File: src/rtl/sram_ctl_pkg.sv
// Shared constants and FSM state type for the SRAM read scheduler.
package sram_ctl_pkg;

    localparam int unsigned NUM_PORTS  = 16;
    localparam int unsigned ADDR_WIDTH = 17;
    localparam int unsigned DATA_WIDTH = 64;
    localparam int unsigned PORT_IDX_W = $clog2(NUM_PORTS);

    typedef enum logic {
        IDLE,
        LOCKED
    } state_e;

endpackage

File: src/rtl/rr_picker.sv
// Combinational rotating-priority picker: first requester at or after ptr wins.
module rr_picker #(
    parameter int unsigned N = 16,
    parameter int unsigned W = $clog2(N)
) (
    input  logic [N-1:0] req,
    input  logic [W-1:0] ptr,
    output logic [N-1:0] gnt,
    output logic [W-1:0] index
);

    always_comb begin
        logic         found;
        logic [W-1:0] cand;
        gnt   = '0;
        index = '0;
        found = 1'b0;
        cand  = '0;
        for (int unsigned i = 0; i < N; i++) begin
            cand = W'((32'(ptr) + i) % N);
            if (!found && req[cand]) begin
                gnt[cand] = 1'b1;
                index     = cand;
                found     = 1'b1;
            end
        end
    end

endmodule

File: src/rtl/sram_rd_sched.sv
// Round-robin SRAM port-B read scheduler with tagged response pipeline.
// Define SRAM_RD_SCHED_PKT_LOCK_EN to keep a packet's words together (IDLE/LOCKED FSM).
module sram_rd_sched #(
    parameter int unsigned NUM_PORTS  = sram_ctl_pkg::NUM_PORTS,
    parameter int unsigned ADDR_WIDTH = sram_ctl_pkg::ADDR_WIDTH,
    parameter int unsigned DATA_WIDTH = sram_ctl_pkg::DATA_WIDTH,
    parameter int unsigned RD_LATENCY = 1,
    localparam int unsigned PortIdxW  = $clog2(NUM_PORTS)
) (
    input  logic                            clk,
    input  logic                            rst,
    input  logic [NUM_PORTS-1:0]            rd_req,
    input  logic [NUM_PORTS-1:0]            rd_last,
    input  logic [NUM_PORTS*ADDR_WIDTH-1:0] rd_addr,
    output logic [NUM_PORTS-1:0]            rd_gnt,
    output logic                            enb,
    output logic [ADDR_WIDTH-1:0]           addrb,
    input  logic [DATA_WIDTH-1:0]           doutb,
    output logic                            rsp_vld,
    output logic [PortIdxW-1:0]             rsp_port,
    output logic                            rsp_last,
    output logic [DATA_WIDTH-1:0]           rsp_data,
    output logic                            busy
);

    logic [NUM_PORTS-1:0]                req_elig, pick_gnt;
    logic [PortIdxW-1:0]                 pick_idx;
    logic                                granted;
    logic [PortIdxW-1:0]                 ptr_q, ptr_d;
    logic                                enb_q, enb_d;
    logic [ADDR_WIDTH-1:0]               addrb_q, addrb_d;
    logic [RD_LATENCY:0]                 tag_vld_q, tag_vld_d;
    logic [RD_LATENCY:0][PortIdxW-1:0]   tag_port_q, tag_port_d;
    logic [RD_LATENCY:0]                 tag_last_q, tag_last_d;
    logic                                locked;
`ifdef SRAM_RD_SCHED_PKT_LOCK_EN
    sram_ctl_pkg::state_e                state_q, state_d;
    logic [PortIdxW-1:0]                 owner_q, owner_d;

    assign locked = (state_q == sram_ctl_pkg::LOCKED);
`else
    assign locked = 1'b0;
`endif

    // While a packet is locked only its owner is visible to the picker.
    always_comb begin
        req_elig = rd_req;
`ifdef SRAM_RD_SCHED_PKT_LOCK_EN
        if (locked) begin
            req_elig = rd_req & (NUM_PORTS'(1) << owner_q);
        end
`endif
    end

    rr_picker #(
        .N(NUM_PORTS),
        .W(PortIdxW)
    ) u_picker (
        .req  (req_elig),
        .ptr  (ptr_q),
        .gnt  (pick_gnt),
        .index(pick_idx)
    );

    assign rd_gnt  = rst ? '0 : pick_gnt;
    assign granted = |rd_gnt;

    always_comb begin
        ptr_d      = ptr_q;
        enb_d      = granted;
        addrb_d    = addrb_q;
        tag_vld_d  = {tag_vld_q[RD_LATENCY-1:0], granted};
        tag_port_d = {tag_port_q[RD_LATENCY-1:0], pick_idx};
        tag_last_d = {tag_last_q[RD_LATENCY-1:0], rd_last[pick_idx]};
        if (granted) begin
            addrb_d = rd_addr[32'(pick_idx) * ADDR_WIDTH +: ADDR_WIDTH];
            ptr_d   = (pick_idx == PortIdxW'(NUM_PORTS - 1)) ? '0 : pick_idx + 1'b1;
        end
`ifdef SRAM_RD_SCHED_PKT_LOCK_EN
        state_d = state_q;
        owner_d = owner_q;
        if (granted) begin
            case (state_q)
                sram_ctl_pkg::IDLE: begin
                    if (!rd_last[pick_idx]) begin
                        state_d = sram_ctl_pkg::LOCKED;
                        owner_d = pick_idx;
                    end
                end
                sram_ctl_pkg::LOCKED: begin
                    if (rd_last[pick_idx]) begin
                        state_d = sram_ctl_pkg::IDLE;
                    end
                end
            endcase
        end
`endif
    end

    always_ff @(posedge clk or posedge rst) begin
        if (rst) begin
            ptr_q      <= '0;
            enb_q      <= 1'b0;
            addrb_q    <= '0;
            tag_vld_q  <= '0;
            tag_port_q <= '0;
            tag_last_q <= '0;
`ifdef SRAM_RD_SCHED_PKT_LOCK_EN
            state_q    <= sram_ctl_pkg::IDLE;
            owner_q    <= '0;
`endif
        end else begin
            ptr_q      <= ptr_d;
            enb_q      <= enb_d;
            addrb_q    <= addrb_d;
            tag_vld_q  <= tag_vld_d;
            tag_port_q <= tag_port_d;
            tag_last_q <= tag_last_d;
`ifdef SRAM_RD_SCHED_PKT_LOCK_EN
            state_q    <= state_d;
            owner_q    <= owner_d;
`endif
        end
    end

    assign enb      = enb_q;
    assign addrb    = addrb_q;
    assign rsp_vld  = tag_vld_q[RD_LATENCY];
    assign rsp_port = tag_port_q[RD_LATENCY];
    assign rsp_last = tag_last_q[RD_LATENCY];
    assign rsp_data = doutb;
    assign busy     = enb_q | (|tag_vld_q) | locked;

endmodule

File: config.mk
export PLATFORM = asap7
export DESIGN_NAME = sram_rd_sched
export DESIGN_NICKNAME = d
export VERILOG_FILES = /design/src/rtl/sram_ctl_pkg.sv /design/src/rtl/rr_picker.sv /design/src/rtl/sram_rd_sched.sv
export SDC_FILE = /design/constraint.sdc
export NUM_CORES = 1
export LEC_CHECK = 0
export BUFFER_PORTS_ARGS = -buffer_cell BUFx2_ASAP7_75t_R
export CAP_MARGIN = 20
export CORE_AREA = 3 3 25.2 16.6
export CORNER = BC
export CTS_CLUSTER_DIAMETER = 10
export DETAILED_ROUTE_END_ITERATION = 10
export DIE_AREA = 0 0 28.2 19.6
export PLACE_DENSITY = 0.87
export SLEW_MARGIN = 20
export SYNTH_ARGS = -nofsm -noshare
export SYNTH_HDL_FRONTEND = slang
export SYNTH_SLANG_ARGS = --single-unit
File: constraint.sdc
# times in ps, capacitances in fF
create_clock -name clk -period 463 [get_ports clk]
set_clock_uncertainty 15 [all_clocks]
set_input_delay 23.15 -clock clk [delete_from_list [all_inputs] [get_ports clk]]
set_output_delay 23.15 -clock clk [all_outputs]
set_load 2 [all_outputs]
==> flow_summary.toml, run 1 <==
[clocking]
cts_tree = "done"
clock-sinks = 33
clock-root-buffer = "BUFx8"
clockBufferDepth = 2
hold_buffers = 0
numCtsBuffers = 5
clk_latency_ps = 37
cts_max_level = 2
clkTransAtPathRegs_ps = 14

[status]
violations = "negative setup slack"
outcome = "finished with violations"

[die]
num_rows = 49
die_area_um2 = 553
initial_utilization_pct = 44.6
dieWidth_um = 28.2
ios = 475
die_height_um = 19.6
core_area_um2 = 293

[synthesis]
yosys.area.top_type = "OA211x2"
synthCells = 1164
synth-compound-area-share_pct = 44.8
synth_top_area_share_pct = 11.2
syn_area_per_cell_um2 = 0.112
synth_xor_area_share_pct = 1.24
synth_common_cells = "BUFx2 (153), OA211x2 (125), AO22x1 (73), OR2x2 (73), INVx1 (63)"
yosysMostFrequentCell = "BUFx2"
synthAdderAreaFrac_pct = 0
synth-async-reset-ratio_pct = 100
yosysUniqueCellTypes = 49
synth_simple_gate_area_share_pct = 31.3
synth_comb_area_leader = "compound AO/OA/AOI/OAI gates"
seq_area_frac_synth_pct = 9.57
synth-seq-cells = 33
netlist_area_um2 = 131
ys.flop_type = "DFFASRHQNx1"
yosys_warnings = 1
synthTopCellsByArea = "OA211x2 (11%), DFFASRHQNx1 (9.6%), BUFx2 (8.5%)"

[sta]
setup_violations = 24
report.final.slew_viol_count = 0
max_freq_ghz = 2.01
relSlewSlack_pct = 49.9
rsz0062_at_grt = "yes"
finalCritPeriodShare_pct = 107
fin_ws_ps = -34.7
period_minus_slack_ps = 498
worst_slew_pin_slew_ps = 160
finalHoldViolCount = 0

[cells_and_area]
nets = 1992
nFillCells = 1352
n_antenna_cell = 0
final_cell_area_um2 = 177
multi_input_area_um2 = 104
drive_gt1_share_pct = 63.7
seqCellArea_um2 = 12.5
fin_cells = 1721
syn_to_final_growth_pct = 35.4

[detailed_routing]
wl_mm = 6.70
m4_length_mm = 1.65
drt_iter0_markers = 714
viasPerCell = 9.81
wl_m3_mm = 2.58
post_drt_wl_per_cell_um = 3.89
wl_m2_mm = 1.75
routed-via-count = 16900
antenna_left = 0
drt_pass1_iterations = 6
drc_errors = 0

[placement]
place.gp.congestion = 0.688
io_buffers = 346
place_inst = 1677
hpwl_mm = 5.41
placed_cell_area_um2 = 168

[worst_setup_path]
worstPathArrival_ps = 516
worst_ep_required_time_ps = 482
crit_fanout = 53
path_class = "reg -> reg"
crit_top_cell = "OA211x2"
path_cells = "BUFx6f -> BUFx12f -> XNOR2x1 -> OR3x1 -> OR3x1 -> AND3x4 -> OA211x2 -> AND5x2 -> BUFx3 -> AND2x4 -> OA211x2 -> NOR3x2 -> INVx3 -> BUFx10 -> OA211x2 -> OA33x2 -> AO31x2"
cpMaxStageDelayCell = "DFFASRHQNx1"
slowest_delay_ps = 43
endpoint_kind = "register"
start_kind = "register"

[global_route]
gr-total-overflow = 0
grt_max_degree = 54
grt_pass1_vias = 13900
grt_pass1_wl_mm = 9.18
grt_use_total_pct = 13.4

[min_path]
min_path_type = "reg -> reg"

[run]
cap_violations = 0
stage by stage:
step	hold slack (ps)	utilization (%)	setup TNS [ps]	setup WS, ps
finish	15.5	60.4	-722	-34.7
global route	16.4	60.4	-824	-38.1
CTS	14.2	59.4	-368	-18.7
detailed placement	16.2	57.4	-688	-32.5
global placement	15.9	57.4	-523	-26.2
floorplan	15.8	-	-320	-16.3
state kept, by name, summed over array words and instances (netlist names):
signal	flops
rsp_port	4
tag_vld_q	2
addrb	17
tag_port_d	4
tag_last_q	2
ptr_q	4
cell families after synthesis:
family	Yosys count
AOI/OAI and AO/OA	451
and+or+nand+nor	420
DFF	33
buffers and inverters	249
xor gates and xnor gates	10
other	1
layout by cell type (no fill, tap or decap), types with 18 or more instances in the layout:
master,count
BUFx2,342
BUFx3,190
OA211x2,126
AO22x1,71
OR2x2,71
INVx1,61
AND3x1,58
AND2x2,52
BUFx6f,49
AO32x1,47
OR3x1,42
OA33x2,41
NAND2x1,40
AO21x1,40
AND4x1,37
DFFASRHQNx1,33
TIEHIx1,33
OR4x1,29
OA21x2,27
AO221x1,18
layer usage:
metal | track usage [%] | part of all wire, %
M5 | 6.11 | 9.0
M3 | 22.6 | 39
M6 | 1.39 | 1.7
M4 | 10.0 | 25
M2 | 27.0 | 26
M7 | 0 | 0
worst max-delay path, delay by kind of cell (launching register included):
family	cells	cell delay, ps
AOI/OAI and AO/OA	5	151
DFF	1	43
and+or+nand+nor	6	145
buffers and inverters	5	88
xor gates and xnor gates	1	21
repair_timing:
action	CTS	global route
pin swaps	31	28
resized for setup	47	32
endpoints found under the hold margin	0	0
setup buffers	16	11
setup endpoints to repair	30	30
cloned	7	2
final cells by class:
class                   instances  area share [%]
clock buffers                   6           0.593
clock inverters                 2          0.0906
inverters                      67            1.75
multi-input cells             883            58.6
flip-flops and latches         33            7.07
well taps                      98            1.61
tie cells                      33           0.815
repair buffers                596            29.3
repair inverters                3           0.140
worst paths after layout:
| path | slack [ps] | cells past startpoint | end | from |
|---|---|---|---|---|
| setup / recovery | -35 | 17 | addrb[8] | ptr_q[1] |
| hold / removal | 15 | 1 | rsp_port[2] | tag_port_d[6] |
| setup reg to reg | -35 | 17 | addrb[8] | ptr_q[1] |
| hold reg to reg | 15 | 1 | rsp_port[2] | tag_port_d[6] |
| max in group asynchronous | 338 | 3 | tag_port_d[6] | rst |
| min in group asynchronous | 16 | 2 | ptr_q[1] | rst |
Power of run 1 is not shown: default switching activity piles up to over one toggle a cycle in this logic, so the estimate is an artifact.
==> run 2, diff against run 1 <==
==> constraint.sdc (replaced) <==
# times in ps, capacitances in fF
create_clock -name clk -period 463 [get_ports clk]
set_clock_uncertainty 15 [all_clocks]
set_input_delay 23.15 -clock clk [delete_from_list [all_inputs] [get_ports clk]]
set_output_delay 23.15 -clock clk [all_outputs]
set_load 1 [all_outputs]
==> run 2 against run 1 <==
The flow still finishes with violations (negative setup slack); via count down 0.38%; sequential cell count is the same; maximum frequency about the same; count of clock-buffer cells in the layout rose by 2; largest cell class unchanged.
==> flow_summary.toml, run 2 (synthesis results as in run 1) <==
[status]
outcome = "finished with violations"
violations = "negative setup slack"

[worst_setup_path]
crit_fanout = 33
slowest_delay_ps = 46
path_cells = "BUFx10 -> BUFx12f -> BUFx3 -> AND3x1 -> XNOR2x2 -> AND2x2 -> AO22x1 -> AOI221x1 -> BUFx3 -> AND4x1 -> BUFx6f -> AO21x1 -> OA211x2 -> NOR3x2 -> BUFx6f -> AND2x6 -> AO22x2 -> OA33x2 -> AO31x2"
cpMaxStageDelayCell = "DFFASRHQNx1"
endpoint_kind = "register"
start_kind = "register"
path_class = "reg -> reg"
worstPathArrival_ps = 514
worst_ep_required_time_ps = 480

[sta]
max_freq_ghz = 2.01
relSlewSlack_pct = 63.7
rsz0062_at_grt = "yes"
period_minus_slack_ps = 497
finalCritPeriodShare_pct = 107
fin_ws_ps = -34.3
setup_violations = 26
worst_slew_pin_slew_ps = 116
report.final.slew_viol_count = 0
finalHoldViolCount = 0

[cells_and_area]
drive_gt1_share_pct = 63.6
nets = 1994
n_antenna_cell = 0
syn_to_final_growth_pct = 33.6
final_common_cell = "BUFx2"
largest_reg_flops = 17
final_cell_mix = "BUFx2 (349), BUFx3 (198), OA211x2 (126)"
final_cell_area_um2 = 175

[detailed_routing]
wl_m3_mm = 2.62
drt_pass1_iterations = 4
antenna_left = 0
drc_errors = 0
m4_length_mm = 1.65
viasPerCell = 9.76
drt_iter0_markers = 750
post_drt_wl_per_cell_um = 3.89
wl_mm = 6.70
routed-via-count = 16800
wl_m2_mm = 1.71
top_layer_used = "M7"

[die]
die_height_um = 19.6
core_area_um2 = 293
die_area_um2 = 553
num_rows = 49
ios = 475
dieWidth_um = 28.2
initial_utilization_pct = 44.6

[placement]
place.gp.congestion = 0.705
io_buffers = 346
placed_cell_area_um2 = 168
pre_cts_ws_ps = -35.1
hpwl_mm = 5.39

[clocking]
cts_tree = "done"
clkTransAtPathRegs_ps = 12
clockBufferDepth = 2
hold_buffers = 0
numCtsBuffers = 5
clock-root-buffer = "BUFx8"
clock-sinks = 33
cts_max_level = 2
clk_latency_ps = 36

[run]
cap_violations = 0

[min_path]
min_path_type = "reg -> reg"

[global_route]
grt_pass1_wl_mm = 8.98
grt_max_degree = 44
grt_use_total_pct = 13.1
grt_pass1_vias = 14000
gr-total-overflow = 0
==> run 2: cell count changes in the layout (fill, tap and decap cells not counted), sizes merged <==
cell,change
AND3,+1
AND5,+1
AND2,+1
INV,-3
BUF,+2
==> run 2: cell type report <==
| type | instances | area, µm² |
|---|---|---|
| Clock buffer | 8 | 1.41 |
| Fill cell | 1412 | 118 |
| Inverter | 67 | 3.11 |
| Multi-Input combinational cell | 886 | 103 |
| Sequential cell | 33 | 12.5 |
| Tap cell | 98 | 2.86 |
| Tie cell | 33 | 1.44 |
| Timing Repair Buffer | 596 | 50.2 |
| Timing Repair inverter | 2 | 0.160 |
==> run 2: critical path: cells and delay by family (launching register included) <==
| kind | cells | cell delay (ps) |
|---|---|---|
| AO/OA/AOI/OAI | 7 | 159 |
| XOR/XNOR | 1 | 33 |
| buffers and inverters | 6 | 108 |
| flip-flops | 1 | 46 |
| AND/OR/NAND/NOR | 5 | 111 |
==> run 2: through the flow <==
step / cells / TNS (ps) / utilization, % / hold slack [ps]
5_1_grt: 1723 / -825 / 59.6 / 16.9
3_5_place_dp: 1675 / -728 / 57.3 / 16.4
4_1_cts: 1694 / -430 / 58.3 / 16.6
2_1_floorplan: 1196 / -305 / - / 15.8
3_3_place_gp: 1675 / -546 / 57.3 / 15.9
6_report: 1723 / -710 / 59.6 / 16.3
==> run 2: worst paths after layout <==
path                                     from       endpoint  slack, ps  cells past startpoint
worst max-delay path                 ptr_q[1]       addrb[6]        -34                     19
worst min-delay path            tag_last_q[0]  tag_last_q[1]         16                      1
worst max register to register       ptr_q[1]       addrb[6]        -34                     19
worst min register to register  tag_last_q[0]  tag_last_q[1]         16                      1
max in group asynchronous                 rst       ptr_q[3]        374                      3
min in group asynchronous                 rst  tag_port_d[4]         30                      3
==> run 2: routing by layer <==
layer / vias up / global-route usage [%]
M1: 5455 / -
M2: 8213 / 26.2
M3: 2426 / 22.3
M4: 555 / 9.53
M5: 157 / 6.01
M6: 10 / 1.53
M7: - / 0
==> run 2: repair_timing <==
action / 4_1_cts / 5_1_grt
hold endpoints to repair: 0 / 0
gates cloned: 5 / 7
pin swaps: 5 / 31
endpoints found under the setup margin: 29 / 30
gates resized for setup: 16 / 35
setup buffers: 6 / 22
Power of run 2 is left out for the same reason.
==> run 3, diff against run 2 <==
--- a/config.mk
+++ b/config.mk
@@ -12,7 +12,9 @@
 export CTS_CLUSTER_DIAMETER = 10
 export DETAILED_ROUTE_END_ITERATION = 10
 export DIE_AREA = 0 0 28.2 19.6
+export MAX_ROUTING_LAYER = M5
 export PLACE_DENSITY = 0.87
+export REMOVE_ABC_BUFFERS = 1
 export SLEW_MARGIN = 20
 export SYNTH_ARGS = -nofsm -noshare
 export SYNTH_HDL_FRONTEND = slang
==> run 3 against run 2 <==
The run still ends with negative setup slack unresolved; setup slack got worse by 7.2 ps; via count shrank 1.4%; largest cell class unchanged; non-clock buffer count decreased by 25; first-iteration DRC count decreased by 0.80%; critical path type unchanged; critical endpoint is now addrb[10].
==> flow_summary.toml, run 3 (synthesis results as in run 1) <==
[cells_and_area]
drive_gt1_share_pct = 62.2
multi_input_area_um2 = 102
n_antenna_cell = 0
final_cell_mix = "BUFx2 (349), BUFx3 (171), OA211x2 (125)"
nFillCells = 1421
nets = 1965
seqCellArea_um2 = 12.5
final_common_cell = "BUFx2"
largest_reg_flops = 17
syn_to_final_growth_pct = 31.3

[die]
core_area_um2 = 293
initial_utilization_pct = 44.6
num_rows = 49
die_height_um = 19.6
dieWidth_um = 28.2
ios = 475
die_area_um2 = 553

[status]
violations = "negative setup slack"
outcome = "finished with violations"

[worst_setup_path]
worstPathArrival_ps = 514
crit_family = "compound AO/OA/AOI/OAI gates"
crit_top_cell = "BUFx6f"
r2r_start = "ptr_q[1]"
crit_fanout = 16
worst_ep_required_time_ps = 473
reg2reg_slack_ps = -42
path_cells = "BUFx6f -> BUFx6f -> XNOR2x1 -> AO21x2 -> OA33x2 -> AND3x2 -> OA211x2 -> AND4x2 -> BUFx6f -> OA211x2 -> OR5x1 -> OA31x2 -> OR4x1 -> OR5x1 -> BUFx10 -> NOR3x1 -> AO31x2"
cpMaxStageDelayCell = "DFFASRHQNx1"
rr_worst_depth = 17
path_class = "reg -> reg"
cp.buffers_inverters = 4
endpoint_kind = "register"
rr_endpoint = "addrb[10]"
slowest_delay_ps = 52
start_kind = "register"

[detailed_routing]
wl_mm = 6.86
antenna_left = 0
m4_length_mm = 1.73
drt_pass1_iterations = 5
wl_m3_mm = 2.66
drt_iter0_markers = 744
viasPerCell = 9.78
post_drt_wl_per_cell_um = 4.05
routed-via-count = 16600
drc_errors = 0
wl_m2_mm = 1.92

[placement]
io_buffers = 346
place.gp.congestion = 0.777
hpwl_mm = 5.50

[run]
cap_violations = 0

[sta]
setup_violations = 29
finalCritPeriodShare_pct = 109
relSlewSlack_pct = 68.7
finalHoldViolCount = 0
whs_ps = 5.88
period_minus_slack_ps = 505
fin_ws_ps = -41.5
max_freq_ghz = 1.98
report.final.slew_viol_count = 0
rsz0062_at_grt = "yes"
worst_slew_pin_slew_ps = 100

[clocking]
clock-sinks = 33
clkTransAtPathRegs_ps = 12
numCtsBuffers = 5
clockBufferDepth = 2
cts_tree = "done"
clock-root-buffer = "BUFx8"
cts_max_level = 2
clk_latency_ps = 37

[global_route]
grt_pass1_wl_mm = 9.40
grt_max_degree = 45
gr-total-overflow = 0
grt_use_total_pct = 17.8
grt_pass1_vias = 13900

[min_path]
min_path_type = "in -> async"
==> run 3: cell count changes in the layout (fill, tap and decap cells not counted), sizes merged <==
cell,delta
INV,-2
AND3,-1
OA211,-1
BUF,-25
==> run 3: cell type report <==
cell class	instances	share of cell area (%)
clock buffers	8	0.849
tie cells	33	0.841
inverters	67	1.79
well taps	98	1.66
multi-input cells	884	59.7
flip-flops and latches	33	7.29
repair buffers	571	27.9
==> run 3: metal layers <==
metal | global-route usage (%) | share of wire, % | vias to the layer above
M5 | 5.06 | 8.0 | 0
M1 | - | - | 5392
M3 | 23.7 | 39 | 2526
M7 | - | 0 | -
M2 | 28.6 | 28 | 8030
M4 | 10.4 | 25 | 625
M6 | - | 0 | 0
==> run 3: worst register-to-register path, stage delays in order, from the launching register on <==
cell,delay (ps)
DFFASRHQNx1,52
BUFx6f,22
BUFx6f,19
XNOR2x1,20
AO21x2,25
OA33x2,30
AND3x2,19
OA211x2,38
AND4x2,28
BUFx6f,19
OA211x2,23
OR5x1,30
OA31x2,20
OR4x1,27
OR5x1,35
BUFx10,24
NOR3x1,27
AO31x2,20
==> run 3: metrics by stage <==
| step | setup WS (ps) | TNS, ps | util (%) | cell area (µm²) | instances |
|---|---|---|---|---|---|
| global route | -41.9 | -980 | 58.6 | 172 | 1694 |
| finish | -41.5 | -936 | 58.6 | 172 | 1694 |
| global placement | -23.9 | -471 | 57.1 | 167 | 1668 |
| CTS | -24.7 | -499 | 58.3 | 171 | 1691 |
| floorplan | -408 | -11625 | - | 118 | 1014 |
| detailed placement | -30.3 | -616 | 57.1 | 167 | 1668 |
==> run 3: worst max path at each step <==
stage	start	endpoint	slack (ps)	depth (start not counted)
after floorplan	ptr_q[1]	tag_last_q[0]	-408	14
after global placement	ptr_q[1]	addrb[14]	-24	18
after detailed placement	ptr_q[1]	addrb[10]	-30	18
after CTS	ptr_q[1]	rd_gnt[8]	-25	17
after global routing	ptr_q[1]	addrb[5]	-42	17
final	ptr_q[1]	addrb[10]	-42	17
==> run 3: timing repair <==
action                                  in CTS  in global routing
pin swaps                                    9                  2
hold buffers                                 1                  0
endpoints found under the setup margin      25                 29
endpoints found under the hold margin        3                  0
setup buffers                                7                  2
gates cloned                                 7                  1
gates resized for setup                     27                  9
Power of run 3 is left out for the same reason.
